## config.mk

```make
export PLATFORM = asap7
export DESIGN_NAME = clk_div_multi_flat
export DESIGN_NICKNAME = d
export VERILOG_FILES = /design/src/rtl/clk_div_multi_if.sv /design/src/rtl/clk_div_multi.sv /design/src/flat_wrapper.sv
export SDC_FILE = /design/constraint.sdc
export NUM_CORES = 1
export LEC_CHECK = 0
export BUFFER_PORTS_ARGS = -buffer_cell BUFx2_ASAP7_75t_R
export CAP_MARGIN = 5
export CORE_ASPECT_RATIO = 2
export CORE_UTILIZATION = 45
export CORNER = BC
export CTS_BUF_LIST = BUFx8_ASAP7_75t_R BUFx16f_ASAP7_75t_R
export DETAILED_ROUTE_END_ITERATION = 8
export PLACE_DENSITY_LB_ADDON = 0.2
export SYNTH_ARGS = -nofsm -noshare
export SYNTH_HDL_FRONTEND = slang
export SYNTH_SLANG_ARGS = --single-unit
```

## constraint.sdc

```tcl
# times in ps, capacitances in fF
create_clock -name clk -period 736 [get_ports clk]
set_input_delay 73.6 -clock clk [delete_from_list [all_inputs] [get_ports clk]]
set_output_delay 73.6 -clock clk [all_outputs]
set_load 10 [all_outputs]
```

## src/rtl/clk_div_multi_if.sv

```systemverilog
// Control/config and output bundle for the multi-channel clock/tick generator.
interface clk_div_multi_if #(
    parameter int unsigned NCH = 4,
    parameter int unsigned W   = 27,
    parameter int unsigned CHW = 2
);
    logic [NCH-1:0] en;
    logic           sync;
    logic           cfg_we;
    logic [CHW-1:0] cfg_ch;
    logic [W-1:0]   cfg_div;
    logic           cfg_mode;
    logic [NCH-1:0] clk_out;
    logic [NCH-1:0] tick;

    // Driver side: enables, sync and configuration writes
    modport master (
        output en, sync, cfg_we, cfg_ch, cfg_div, cfg_mode,
        input  clk_out, tick
    );

    // Generator side
    modport slave (
        input  en, sync, cfg_we, cfg_ch, cfg_div, cfg_mode,
        output clk_out, tick
    );
endinterface

```

## src/rtl/clk_div_multi.sv

```systemverilog
// NCH independent runtime-programmable dividers; each channel produces either a
// square wave (toggle mode) or a one-cycle strobe (pulse mode) plus a terminal-count tick.
module clk_div_multi #(
    parameter int unsigned NCH      = 4,
    parameter int unsigned W        = 27,
    parameter int unsigned DIV_INIT = 50_000_000,
    parameter int unsigned CHW      = 2
) (
    input  logic          clk,
    input  logic          RESET,
    clk_div_multi_if.slave bus
);

    localparam int unsigned CTR_W = W;

    for (genvar g = 0; g < NCH; g++) begin : g_ch
        logic [CTR_W-1:0] ctr_q;
        logic [CTR_W-1:0] div_q;
        logic             mode_q;
        logic             out_q;
        logic             tick_q;
        logic             wr_hit_c;
        logic             active_c;
        logic             term_c;

        // A write addressed past the last channel matches no channel and is dropped
        assign wr_hit_c = bus.cfg_we && (bus.cfg_ch == CHW'(g));
        assign active_c = bus.en[g] && (div_q != '0);
        assign term_c   = (ctr_q == (div_q - CTR_W'(1)));

        // Channel state: write/sync restart, hold when inactive, else count to div-1
        always_ff @(posedge clk or posedge RESET) begin
            if (RESET) begin
                ctr_q  <= '0;
                div_q  <= CTR_W'(DIV_INIT);
                mode_q <= 1'b0;
                out_q  <= 1'b0;
                tick_q <= 1'b0;
            end else if (wr_hit_c) begin
                div_q  <= bus.cfg_div;
                mode_q <= bus.cfg_mode;
                ctr_q  <= '0;
                out_q  <= 1'b0;
                tick_q <= 1'b0;
            end else if (bus.sync) begin
                ctr_q  <= '0;
                out_q  <= 1'b0;
                tick_q <= 1'b0;
            end else if (!active_c) begin
                tick_q <= 1'b0;
                if (mode_q) begin
                    out_q <= 1'b0;
                end
            end else if (term_c) begin
                ctr_q  <= '0;
                tick_q <= 1'b1;
                out_q  <= mode_q ? 1'b1 : ~out_q;
            end else begin
                ctr_q  <= ctr_q + CTR_W'(1);
                tick_q <= 1'b0;
                if (mode_q) begin
                    out_q <= 1'b0;
                end
            end
        end

        assign bus.clk_out[g] = out_q;
        assign bus.tick[g]    = tick_q;
    end

endmodule

```

## src/flat_wrapper.sv

```systemverilog
// flat-port wrapper written by rule: the top's interface ports become plain ports
module clk_div_multi_flat 
#(
    parameter int unsigned NCH      = 4,
    parameter int unsigned W        = 27,
    parameter int unsigned DIV_INIT = 50_000_000,
    parameter int unsigned CHW      = 2
)
  (clk, RESET, bus_en, bus_sync, bus_cfg_we, bus_cfg_ch, bus_cfg_div, bus_cfg_mode, bus_clk_out, bus_tick);
  clk_div_multi_if #(.NCH(NCH), .W(W), .CHW(CHW)) bus_i ();
  input  logic clk;
  input  logic RESET;
  input wire logic [$bits(bus_i.en)-1:0] bus_en;
  input wire logic [$bits(bus_i.sync)-1:0] bus_sync;
  input wire logic [$bits(bus_i.cfg_we)-1:0] bus_cfg_we;
  input wire logic [$bits(bus_i.cfg_ch)-1:0] bus_cfg_ch;
  input wire logic [$bits(bus_i.cfg_div)-1:0] bus_cfg_div;
  input wire logic [$bits(bus_i.cfg_mode)-1:0] bus_cfg_mode;
  output wire logic [$bits(bus_i.clk_out)-1:0] bus_clk_out;
  output wire logic [$bits(bus_i.tick)-1:0] bus_tick;
  assign bus_i.en = bus_en;
  assign bus_i.sync = bus_sync;
  assign bus_i.cfg_we = bus_cfg_we;
  assign bus_i.cfg_ch = bus_cfg_ch;
  assign bus_i.cfg_div = bus_cfg_div;
  assign bus_i.cfg_mode = bus_cfg_mode;
  assign bus_clk_out = bus_i.clk_out;
  assign bus_tick = bus_i.tick;
  clk_div_multi #(.NCH(NCH), .W(W), .DIV_INIT(DIV_INIT), .CHW(CHW)) u_core (.clk(clk), .RESET(RESET), .bus(bus_i));
endmodule
```

== Word-level counts from Yosys, hierarchy flattened ==
Index checks and enable logic that the tools add are counted.
Operators by class
  $add $sub $neg: 8
  multiply operators: 0
  div/mod/pow operators: 0
  order comparisons: 0
  equality and inequality tests: 7
  shifts and indexed selects: 0
  mux-type cells: 56
  bitwise gates (word level): 4
  reduce and logical (&&, ||, !) cells: 17
Operator list (count)
  $mux W27: 16
  $add A27 B1 Y27 const B: 4
  $eq A27 B27 Y1: 4
  $reduce_bool A27 Y1: 4
  $sub A27 B1 Y27 const B: 4
  $mux W1: 40
  $reduce_bool A3 Y1: 4
  $logic_and A1 B1 Y1: 8
  $eq A2 B2 Y1 const B: 2
  $not A1 Y1: 4
  $eq A2 B1 Y1 const B: 1
  $logic_not A2 Y1: 1
Word-level totals
  register bits: 228
  latch bits: 0
  RAM bits: 0
  bits in read-only memories: 0
  bits of input ports: 38
  output and inout port bits: 8
  word-level logic and storage cells: 112
  memories: 0

== Longest topological paths before layout ==
Gate-level depths: netlist (run 1).
  depth in word-level cells: 6
  depth in mapped cells: 12
  gate-level depth less buffers: 8

== Worst setup path before layout (run 1) ==
OpenSTA, ideal clock, no wires.
  kind: register -> register
  from: register u_core.g_ch[1].div_q[5]
  to: register u_core.g_ch[1].ctr_q[22]
  setup time: 5.0 ps
  arrival time: 309.5 ps
  required time: 731.0 ps
  setup slack: 421.5 ps
  stages on the path, launching flop included: 13
  path buffers: 4
  period minus slack after synthesis: 314.5 ps
  cell sequence: DFFASRHQNx1 -> BUFx6f -> AND3x1 -> BUFx3 -> AND4x2 -> BUFx3 -> AND3x1 -> XNOR2x2 -> OR5x1 -> OR4x2 -> OA21x2 -> BUFx6f -> AND2x2
On the way
  cells in the longest elaborated chain, start to end: 6
  elaborated cells on any way between the ends: 9
  classes of those cells: add/sub: 1; eq/ne: 1; mux: 4; reduce/logical: 3
Ends and longest elaborated chain
  start: declaration: line clk_div_multi.sv:18  | logic [CTR_W-1:0] div_q;
  start signal: assignment: line clk_div_multi.sv:35  | div_q <= CTR_W'(DIV_INIT);
  start signal: assignment: line clk_div_multi.sv:40  | div_q <= bus.cfg_div;
  $sub A27 B1 Y27: line clk_div_multi.sv:29  | assign term_c = (ctr_q == (div_q - CTR_W'(1)));
  $eq A27 B27 Y1: line clk_div_multi.sv:29
  $mux W27: line clk_div_multi.sv:54  | end else if (term_c) begin
  $mux W27: line clk_div_multi.sv:49  | end else if (!active_c) begin
  $mux W27: line clk_div_multi.sv:45  | end else if (bus.sync) begin
  $mux W27: line clk_div_multi.sv:39  | end else if (wr_hit_c) begin
  end signal: assignment: line clk_div_multi.sv:59  | ctr_q <= ctr_q + CTR_W'(1);
  end: declaration: line clk_div_multi.sv:17  | logic [CTR_W-1:0] ctr_q;
Parallel ways exist; a longest one is shown, timed or not. The select of a mux whose other input is x is not followed.
A chain may end at the register's enable or synchronous reset.

== Worst setup path in the final report (run 1) ==
  from: register u_core.g_ch[2].div_q[1]
  to: register u_core.g_ch[2].ctr_q[12]
On the way
  cells in the longest elaborated chain, start to end: 6
  elaborated cells on any way between the ends: 9
  classes of those cells: add/sub: 1; eq/ne: 1; mux: 4; reduce/logical: 3
Ends and longest elaborated chain (line)
  start: declaration: clk_div_multi.sv:18
  start signal: assignment: clk_div_multi.sv:35
  start signal: assignment: clk_div_multi.sv:40
  $sub A27 B1 Y27: clk_div_multi.sv:29
  $eq A27 B27 Y1: clk_div_multi.sv:29
  $mux W27: clk_div_multi.sv:54
  $mux W27: clk_div_multi.sv:49
  $mux W27: clk_div_multi.sv:45
  $mux W27: clk_div_multi.sv:39
  end signal: assignment: clk_div_multi.sv:59
  end: declaration: clk_div_multi.sv:17
Parallel ways exist; a longest one is shown, timed or not. The select of a mux whose other input is x is not followed.

==> impl_metrics.csv, run 1 <==
group,metric,value,unit
outcome,status,"finished, final reports clean",
pwr,power_switching,0.3913,mW
cts,clk_path_buf_depth,3,
place,hpwl,3804,um
routing,drc,0,
pwr,power.share.clock,29.8,%
setup_path,required,798,ps
cts,cts_setup_buffers,0,
logic_synthesis,synth-compound-area-share,15.25,%
logic_synthesis,ys_ff_latch,228,
min_path,hold_path_depth,2,
logic_synthesis,ys.warnings.count,1,
logic_synthesis,synthAdderAreaFrac,0.05562,%
logic_synthesis,yosys.area_share.simple,29.94,%
cts,cts_tree,"built",
setup_path,cp_slowest_cell,"AND4x1",
setup_path,path_cells,"AND4x1 > AND3x1 > AND3x1 > XNOR2x2 > AND5x1 > AND5x1 > AOI21x1 > OA211x2",
pwr,vdd_ir_drop_max,3.215,mV
die,core.rowCount,119,
logic_synthesis,yosys.area.top_type,"DFFASRHQNx1",
cts,clk_pin_slew,19,ps
setup_path,cp.arrival,472,ps
logic_synthesis,synth_top_area_share,36.64,%
place,io_buffers,45,
setup_path,slowest_delay,65,ps
cts,clockRootBuffer,"BUFx8",
logic_synthesis,avgSynthCellArea,0.1401,um^2
logic_synthesis,syn-cell-area,235.9,um^2
logic_synthesis,synthXorXnorAreaFrac,12.17,%
pwr,power,1.100,mW
layout,areaGrowthSynthToFinish,7.169,%
die,die_h,34.38,um
pwr,p_seq_share,42.7,%
routing,drt-pass1-iter-count,4,
global_routing,grt_max_degree,93,
pwr,cellLeakagePower,133.1,nW
place,globalplace.congestion,0.6099,
logic_synthesis,async_flop_share,100.0,%
min_path,hp-class,"in2reg",
sta,drv_slew,0,
cts,holdBufCountCts,0,
cts,clock_latency,66,ps
logic_synthesis,synth_cells,1684,
layout,diodes,0,
logic_synthesis,ys_seq_area_share,36.64,%
pwr,switching_share,35.56,%
routing,drt-total-wl,4994,um
global_routing,grt_pass1_wl,7708,um
setup_path,crit_type,"reg2reg",
die,die_w,18.19,um
sta,min_period,409.8,ps
logic_synthesis,synth_comb_area_leader,"simple AND/OR/NAND/NOR gates",
die,core,518.8,um^2
die,initial_utilization,45.47,%
pwr,power.density,4353,nW/um^2
setup_path,crit_start,"u_core.g_ch[2].div_q[1]",
setup_path,endpoint,"u_core.g_ch[2].ctr_q[12]",
cts,htree_num_levels,1,
routing,ant_nets,0,
layout,drive_above_1_share,29.74,%
sta,rsz0062_at_grt,"false",
setup_path,reg2reg_slack,326,ps
routing,drt-initial-drc-count,350,
layout,final_cell_mix,"DFFASRHQNx1 (228), TIEHIx1 (228), NAND2x1 (170)",
setup_path,start_kind,"flop",
sta,worst_clock_skew,7.010,ps
sta,max_freq,2440,MHz
setup_path,r2r_start,"u_core.g_ch[2].div_q[1]",
pwr,power_frac_comb,27.5,%
sta,relSlewSlack,33.17,%
die,dieArea,625.3,um^2
routing,via_count,16010,
sta,setup_viol,0,
global_routing,grt_use_total,9.516,%
sta,tightest_slew,213.9,ps
global_routing,grt_overflow_total,0,
global_routing,first_global_vias,14550,
setup_path,cp_max_fo,26,
job,drv_cap,0,
pwr,p_int,0.7090,mW
routing,wl_per_cell,2.366,um
logic_synthesis,synthTopCellsByArea,"DFFASRHQNx1 (37%), XNOR2x2 (6.7%), NAND2x1 (6.3%)",
setup_path,crit_family,"simple AND/OR/NAND/NOR gates",
cts,cts_sinks,228,
logic_synthesis,synth_ff_type,"DFFASRHQNx1",
setup_path,reg2reg_depth,8,
setup_path,cp.depth,8,
setup_path,r2r_end,"u_core.g_ch[2].ctr_q[12]",
layout,fillers,2809,
setup_path,path_buf_inv,0,
die,io_pins,46,
routing,viasPerCell,7.584,
setup_path,endpoint_kind,"flop",
sta,finalCritPeriodShare,55.68,%
sta,tns,0,ps
cts,cts_resized,0,
layout,final_nets,1904,
cts,cts_made_buffers,13,
logic_synthesis,yosysUniqueCellTypes,43,
sta,finalHoldViolations,0,
==> cell type report <==
type                    count  area, um^2  share of cell area (%)
clock inverters             8      0.9477                  0.3749
tie cells                 228       9.973                   3.945
repair buffers             50       3.835                   1.517
multi-input cells        1227       135.6                   53.63
flip-flops and latches    228       86.43                   34.19
clock buffers              14       3.907                   1.546
inverters                 118       5.190                   2.053
well taps                 238       6.940                   2.745
==> worst min path at each step <==
stage	startpoint	to	slack, ps
after CTS	bus_cfg_div[3]	u_core.g_ch[0].div_q[3]	26
after floorplan	u_core.g_ch[2].mode_q	u_core.g_ch[2].mode_q	47
after global routing	bus_cfg_mode	u_core.g_ch[2].mode_q	26
final	bus_cfg_div[15]	u_core.g_ch[1].div_q[15]	29
after detailed placement	u_core.g_ch[2].mode_q	u_core.g_ch[2].mode_q	50
after global placement	u_core.g_ch[2].mode_q	u_core.g_ch[2].mode_q	50
==> synth_stat cells, types with 5 or more instances <==
library cell	n
NAND3x1	25
XNOR2x2	99
DFFASRHQNx1	228
OA21x2	145
AND4x1	58
AND3x1	131
OR2x2	24
AND5x1	33
AOI22x1	5
BUFx4f	5
INVx1	118
AO21x1	49
BUFx3	20
AND4x2	9
OR3x1	73
AOI21x1	25
AO31x2	6
XOR2x2	80
NOR2x1	33
BUFx2	81
NAND2x1	170
AND2x2	83
OA211x2	19
OR4x1	39
NOR3x1	6
OAI21x1	43
OR5x1	35
AOI211x1	7
==> metrics by stage <==
stage	worst slack (ps)	hold WS (ps)	instances	utilization, %	instance area (um^2)
finish	326.2	28.53	2111	48.73	252.8
global route	315.7	25.82	2111	48.73	252.8
CTS	329.4	25.82	2111	48.73	252.8
detailed placement	331.5	50.14	2089	47.80	248.0
global placement	332.0	49.69	2089	47.80	248.0
floorplan	18.87	47.27	1911	-	245.8
==> routing by layer <==
layer	wire (um)	up-vias	track usage [%]
M7	0	-	0
M6	0	0	0
M5	147	0	2.208
M4	231	75	0.7723
M3	2892	601	22.75
M2	1724	9316	19.82
M1	-	6017	-
==> cell families after synthesis <==
kind of cell / after synthesis
flops: 228
compound gates: 319
other cells: 1
simple gates: 728
xor+xnor: 179
fa+ha+maj: 1
buf+inv: 228
==> state kept, by name, summed over array words and instances, names as in the netlist <==
signal,count
u_core.g_ch.ctr_q,108
u_core.g_ch.div_q,108
u_core.g_ch.mode_q,4
u_core.g_ch.out_q,4
u_core.g_ch.tick_q,4
==> power by group through the flow <==
stage | clock (mW) | combinational (mW) | sequential (mW)
4_1_cts | 0.335 | 0.302 | 0.470
6_report | 0.328 | 0.302 | 0.470
3_3_place_gp | 0 | 0.298 | 0.477
5_1_grt | 0.347 | 0.315 | 0.474
2_1_floorplan | 0 | 0.317 | 0.441
3_5_place_dp | 0 | 0.301 | 0.478
Note: power is estimated with default switching activity, not from simulation.
==> run 2, diff against run 1 <==
- clock period: 736 -> 370 ps (I/O delays scaled with it)
==> run 2 against run 1 <==
Global-route usage rose by 0.20 points. Critical path depth rose by 2. Core utilization rose by 1.4 points. Register-to-register slack got worse by 310 ps. Via count rose by 3.1%. Maximum frequency rose by 17%. Hold slack got worse by 23 ps. Wire length rose by 2.5%. Final cell count rose by 4.3%. Largest cell class unchanged. Highest routed layer unchanged.
==> impl_metrics.csv, run 2 (synthesis results as in run 1) <==
group,metric,value,unit
routing,m2Wirelength,1735,um
layout,diodes,0,
sta,worst_clock_skew,7.446,ps
setup_path,crit_type,"reg2reg",
setup_path,crit_family,"simple AND/OR/NAND/NOR gates",
place,hpwl,3958,um
outcome,status,"finished, final reports clean",
layout,fillers,2716,
routing,drt-total-wl,5119,um
sta,tightest_slew,250.6,ps
global_routing,grt_pass1_wl,7856,um
cts,clock_latency,64,ps
die,core,518.8,um^2
sta,relSlewSlack,21.70,%
setup_path,cp_slowest_cell,"DFFASRHQNx1",
layout,reg_top3,"u_core.g_ch.ctr_q (108), u_core.g_ch.div_q (108)",
cts,clockRootBuffer,"BUFx8",
setup_path,cp_max_fo,14,
cts,cts_setup_buffers,0,
pwr,power.density,8565,nW/um^2
routing,wl_m3,2923,um
die,core.rowCount,119,
job,drv_cap,0,
setup_path,endpoint_kind,"flop",
place,globalplace.congestion,0.6047,
die,die_w,18.19,um
routing,via_count,16510,
cts,clk_path_buf_depth,3,
die,dieArea,625.3,um^2
pwr,vdd_ir_drop_max,6.533,mV
setup_path,cp_common_cell,"AND2x2",
cts,htree_num_levels,1,
setup_path,path_buf_inv,2,
sta,finalHoldViolations,0,
setup_path,path_cells,"AND2x2 > AND3x1 > BUFx3 > AND2x2 > AO21x1 > AND5x1 > AND5x1 > AOI21x1 > BUFx6f > AND2x2",
cts,cts_sinks,228,
pwr,power_frac_comb,32.0,%
setup_path,reg2reg_depth,10,
layout,fin_cells,2201,
layout,final_nets,1995,
layout,final_cell_mix,"DFFASRHQNx1 (228), TIEHIx1 (228), NAND2x1 (170)",
global_routing,grt_overflow_total,0,
sta,drv_slew,0,
pwr,p_int,1.440,mW
routing,drt-initial-drc-count,381,
layout,areaGrowthSynthToFinish,10.32,%
sta,min_period,350.5,ps
die,die_h,34.38,um
setup_path,cp.depth,10,
min_path,hold_path_depth,3,
sta,setup_viol,0,
global_routing,first_global_vias,14980,
layout,seq_area,86.43,um^2
sta,finalCritPeriodShare,94.72,%
pwr,power.share.clock,28.6,%
pwr,switching_share,35.42,%
global_routing,grt_max_degree,96,
sta,tns,0,ps
die,initial_utilization,45.47,%
pwr,cellLeakagePower,139.1,nW
cts,clk_pin_slew,20,ps
routing,drc,0,
sta,max_freq,2853,MHz
place,io_buffers,45,
routing,drt-pass1-iter-count,4,
routing,dr_wl_m4,259,um
die,io_pins,46,
setup_path,slowest_delay,56,ps
min_path,hp-class,"in2reg",
layout,multi_input_area,135.7,um^2
global_routing,grt_use_total,9.721,%
setup_path,cp.arrival,407,ps
routing,viasPerCell,7.501,
pwr,power_switching,0.7895,mW
cts,cts_made_buffers,13,
layout,drive_above_1_share,32.91,%
setup_path,required,426,ps
routing,ant_nets,0,
setup_path,start_kind,"flop",
routing,wl_per_cell,2.326,um
place,dp.cells,2150,
cts,cts_tree,"built",
pwr,p_seq_share,39.4,%
sta,rsz0062_at_grt,"false",
-- run 2: cell count changes in the layout (fill, tap and decap cells not counted) --
cell / previous run / this run
INVx4: 3 / 0
CKINVDCx8: 0 / 1
OA21x2: 145 / 146
INVx8: 1 / 0
CKINVDCx5p33: 1 / 0
BUFx6f: 2 / 4
INVx1: 117 / 118
BUFx3: 3 / 62
BUFx8: 4 / 3
BUFx2: 45 / 74
INVx5: 1 / 4
-- run 2: worst min-delay path, stage by stage --
cell    delay [ps]
BUFx2           10
BUFx2           18
OA21x2          18
-- run 2: final cells by class --
type                       count  share of cell area [%]
multi-input combinational   1228                   52.14
sequential                   228                   33.21
timing repair buffer         140                   4.381
tie                          228                   3.832
tap                          238                   2.667
inverter                     118                   2.006
clock buffer                  13                   1.434
clock inverter                 8                  0.3305
-- run 2: metrics by stage --
step	total power [mW]	setup slack [ps]	utilization [%]	cell area, um^2	hold WS, ps
after floorplan	1.502	7.424	-	245.8	41.88
after global routing	2.297	14.36	50.17	260.3	1.981
after CTS	2.237	9.088	50.15	260.2	2.063
after detailed placement	1.596	14.65	48.85	253.4	48.83
final	2.229	19.53	50.17	260.3	5.342
after global placement	1.590	14.39	48.85	253.4	48.90
-- run 2: worst paths after layout --
| check | from | to | slack [ps] |
|---|---|---|---|
| worst max register to register | u_core.g_ch[2].div_q[11] | u_core.g_ch[2].ctr_q[19] | 20 |
| max in group asynchronous | RESET | u_core.g_ch[1].div_q[11] | 205 |
| min in group asynchronous | RESET | u_core.g_ch[2].ctr_q[19] | 12 |
| worst max-delay path | u_core.g_ch[2].div_q[11] | u_core.g_ch[2].ctr_q[19] | 20 |
| worst min-delay path | bus_cfg_div[1] | u_core.g_ch[0].div_q[1] | 5 |
| worst min register to register | u_core.g_ch[2].mode_q | u_core.g_ch[2].mode_q | 49 |
-- run 2: routing by layer --
metal	up-vias	share of wire, %	GRT usage (%)
M6	0	0	0
M3	647	57	22.92
M7	-	0	0
M1	6199	-	-
M2	9561	34	20.12
M5	0	3.9	2.768
M4	102	5.1	0.8483
-- run 2: what timing repair did --
item / in CTS / in global routing
hold endpoints to repair: 124 / 0
hold buffers: 29 / 0
endpoints found under the setup margin: 0 / 1
gates resized for setup: 0 / 0
-- run 2: power groups by stage --
| stage | clock [mW] | sequential (mW) | combinational, mW |
|---|---|---|---|
| after global routing | 0.673 | 0.884 | 0.740 |
| after detailed placement | 0 | 0.894 | 0.701 |
| after global placement | 0 | 0.894 | 0.695 |
| after CTS | 0.649 | 0.879 | 0.709 |
| after floorplan | 0 | 0.872 | 0.630 |
| final | 0.637 | 0.879 | 0.713 |
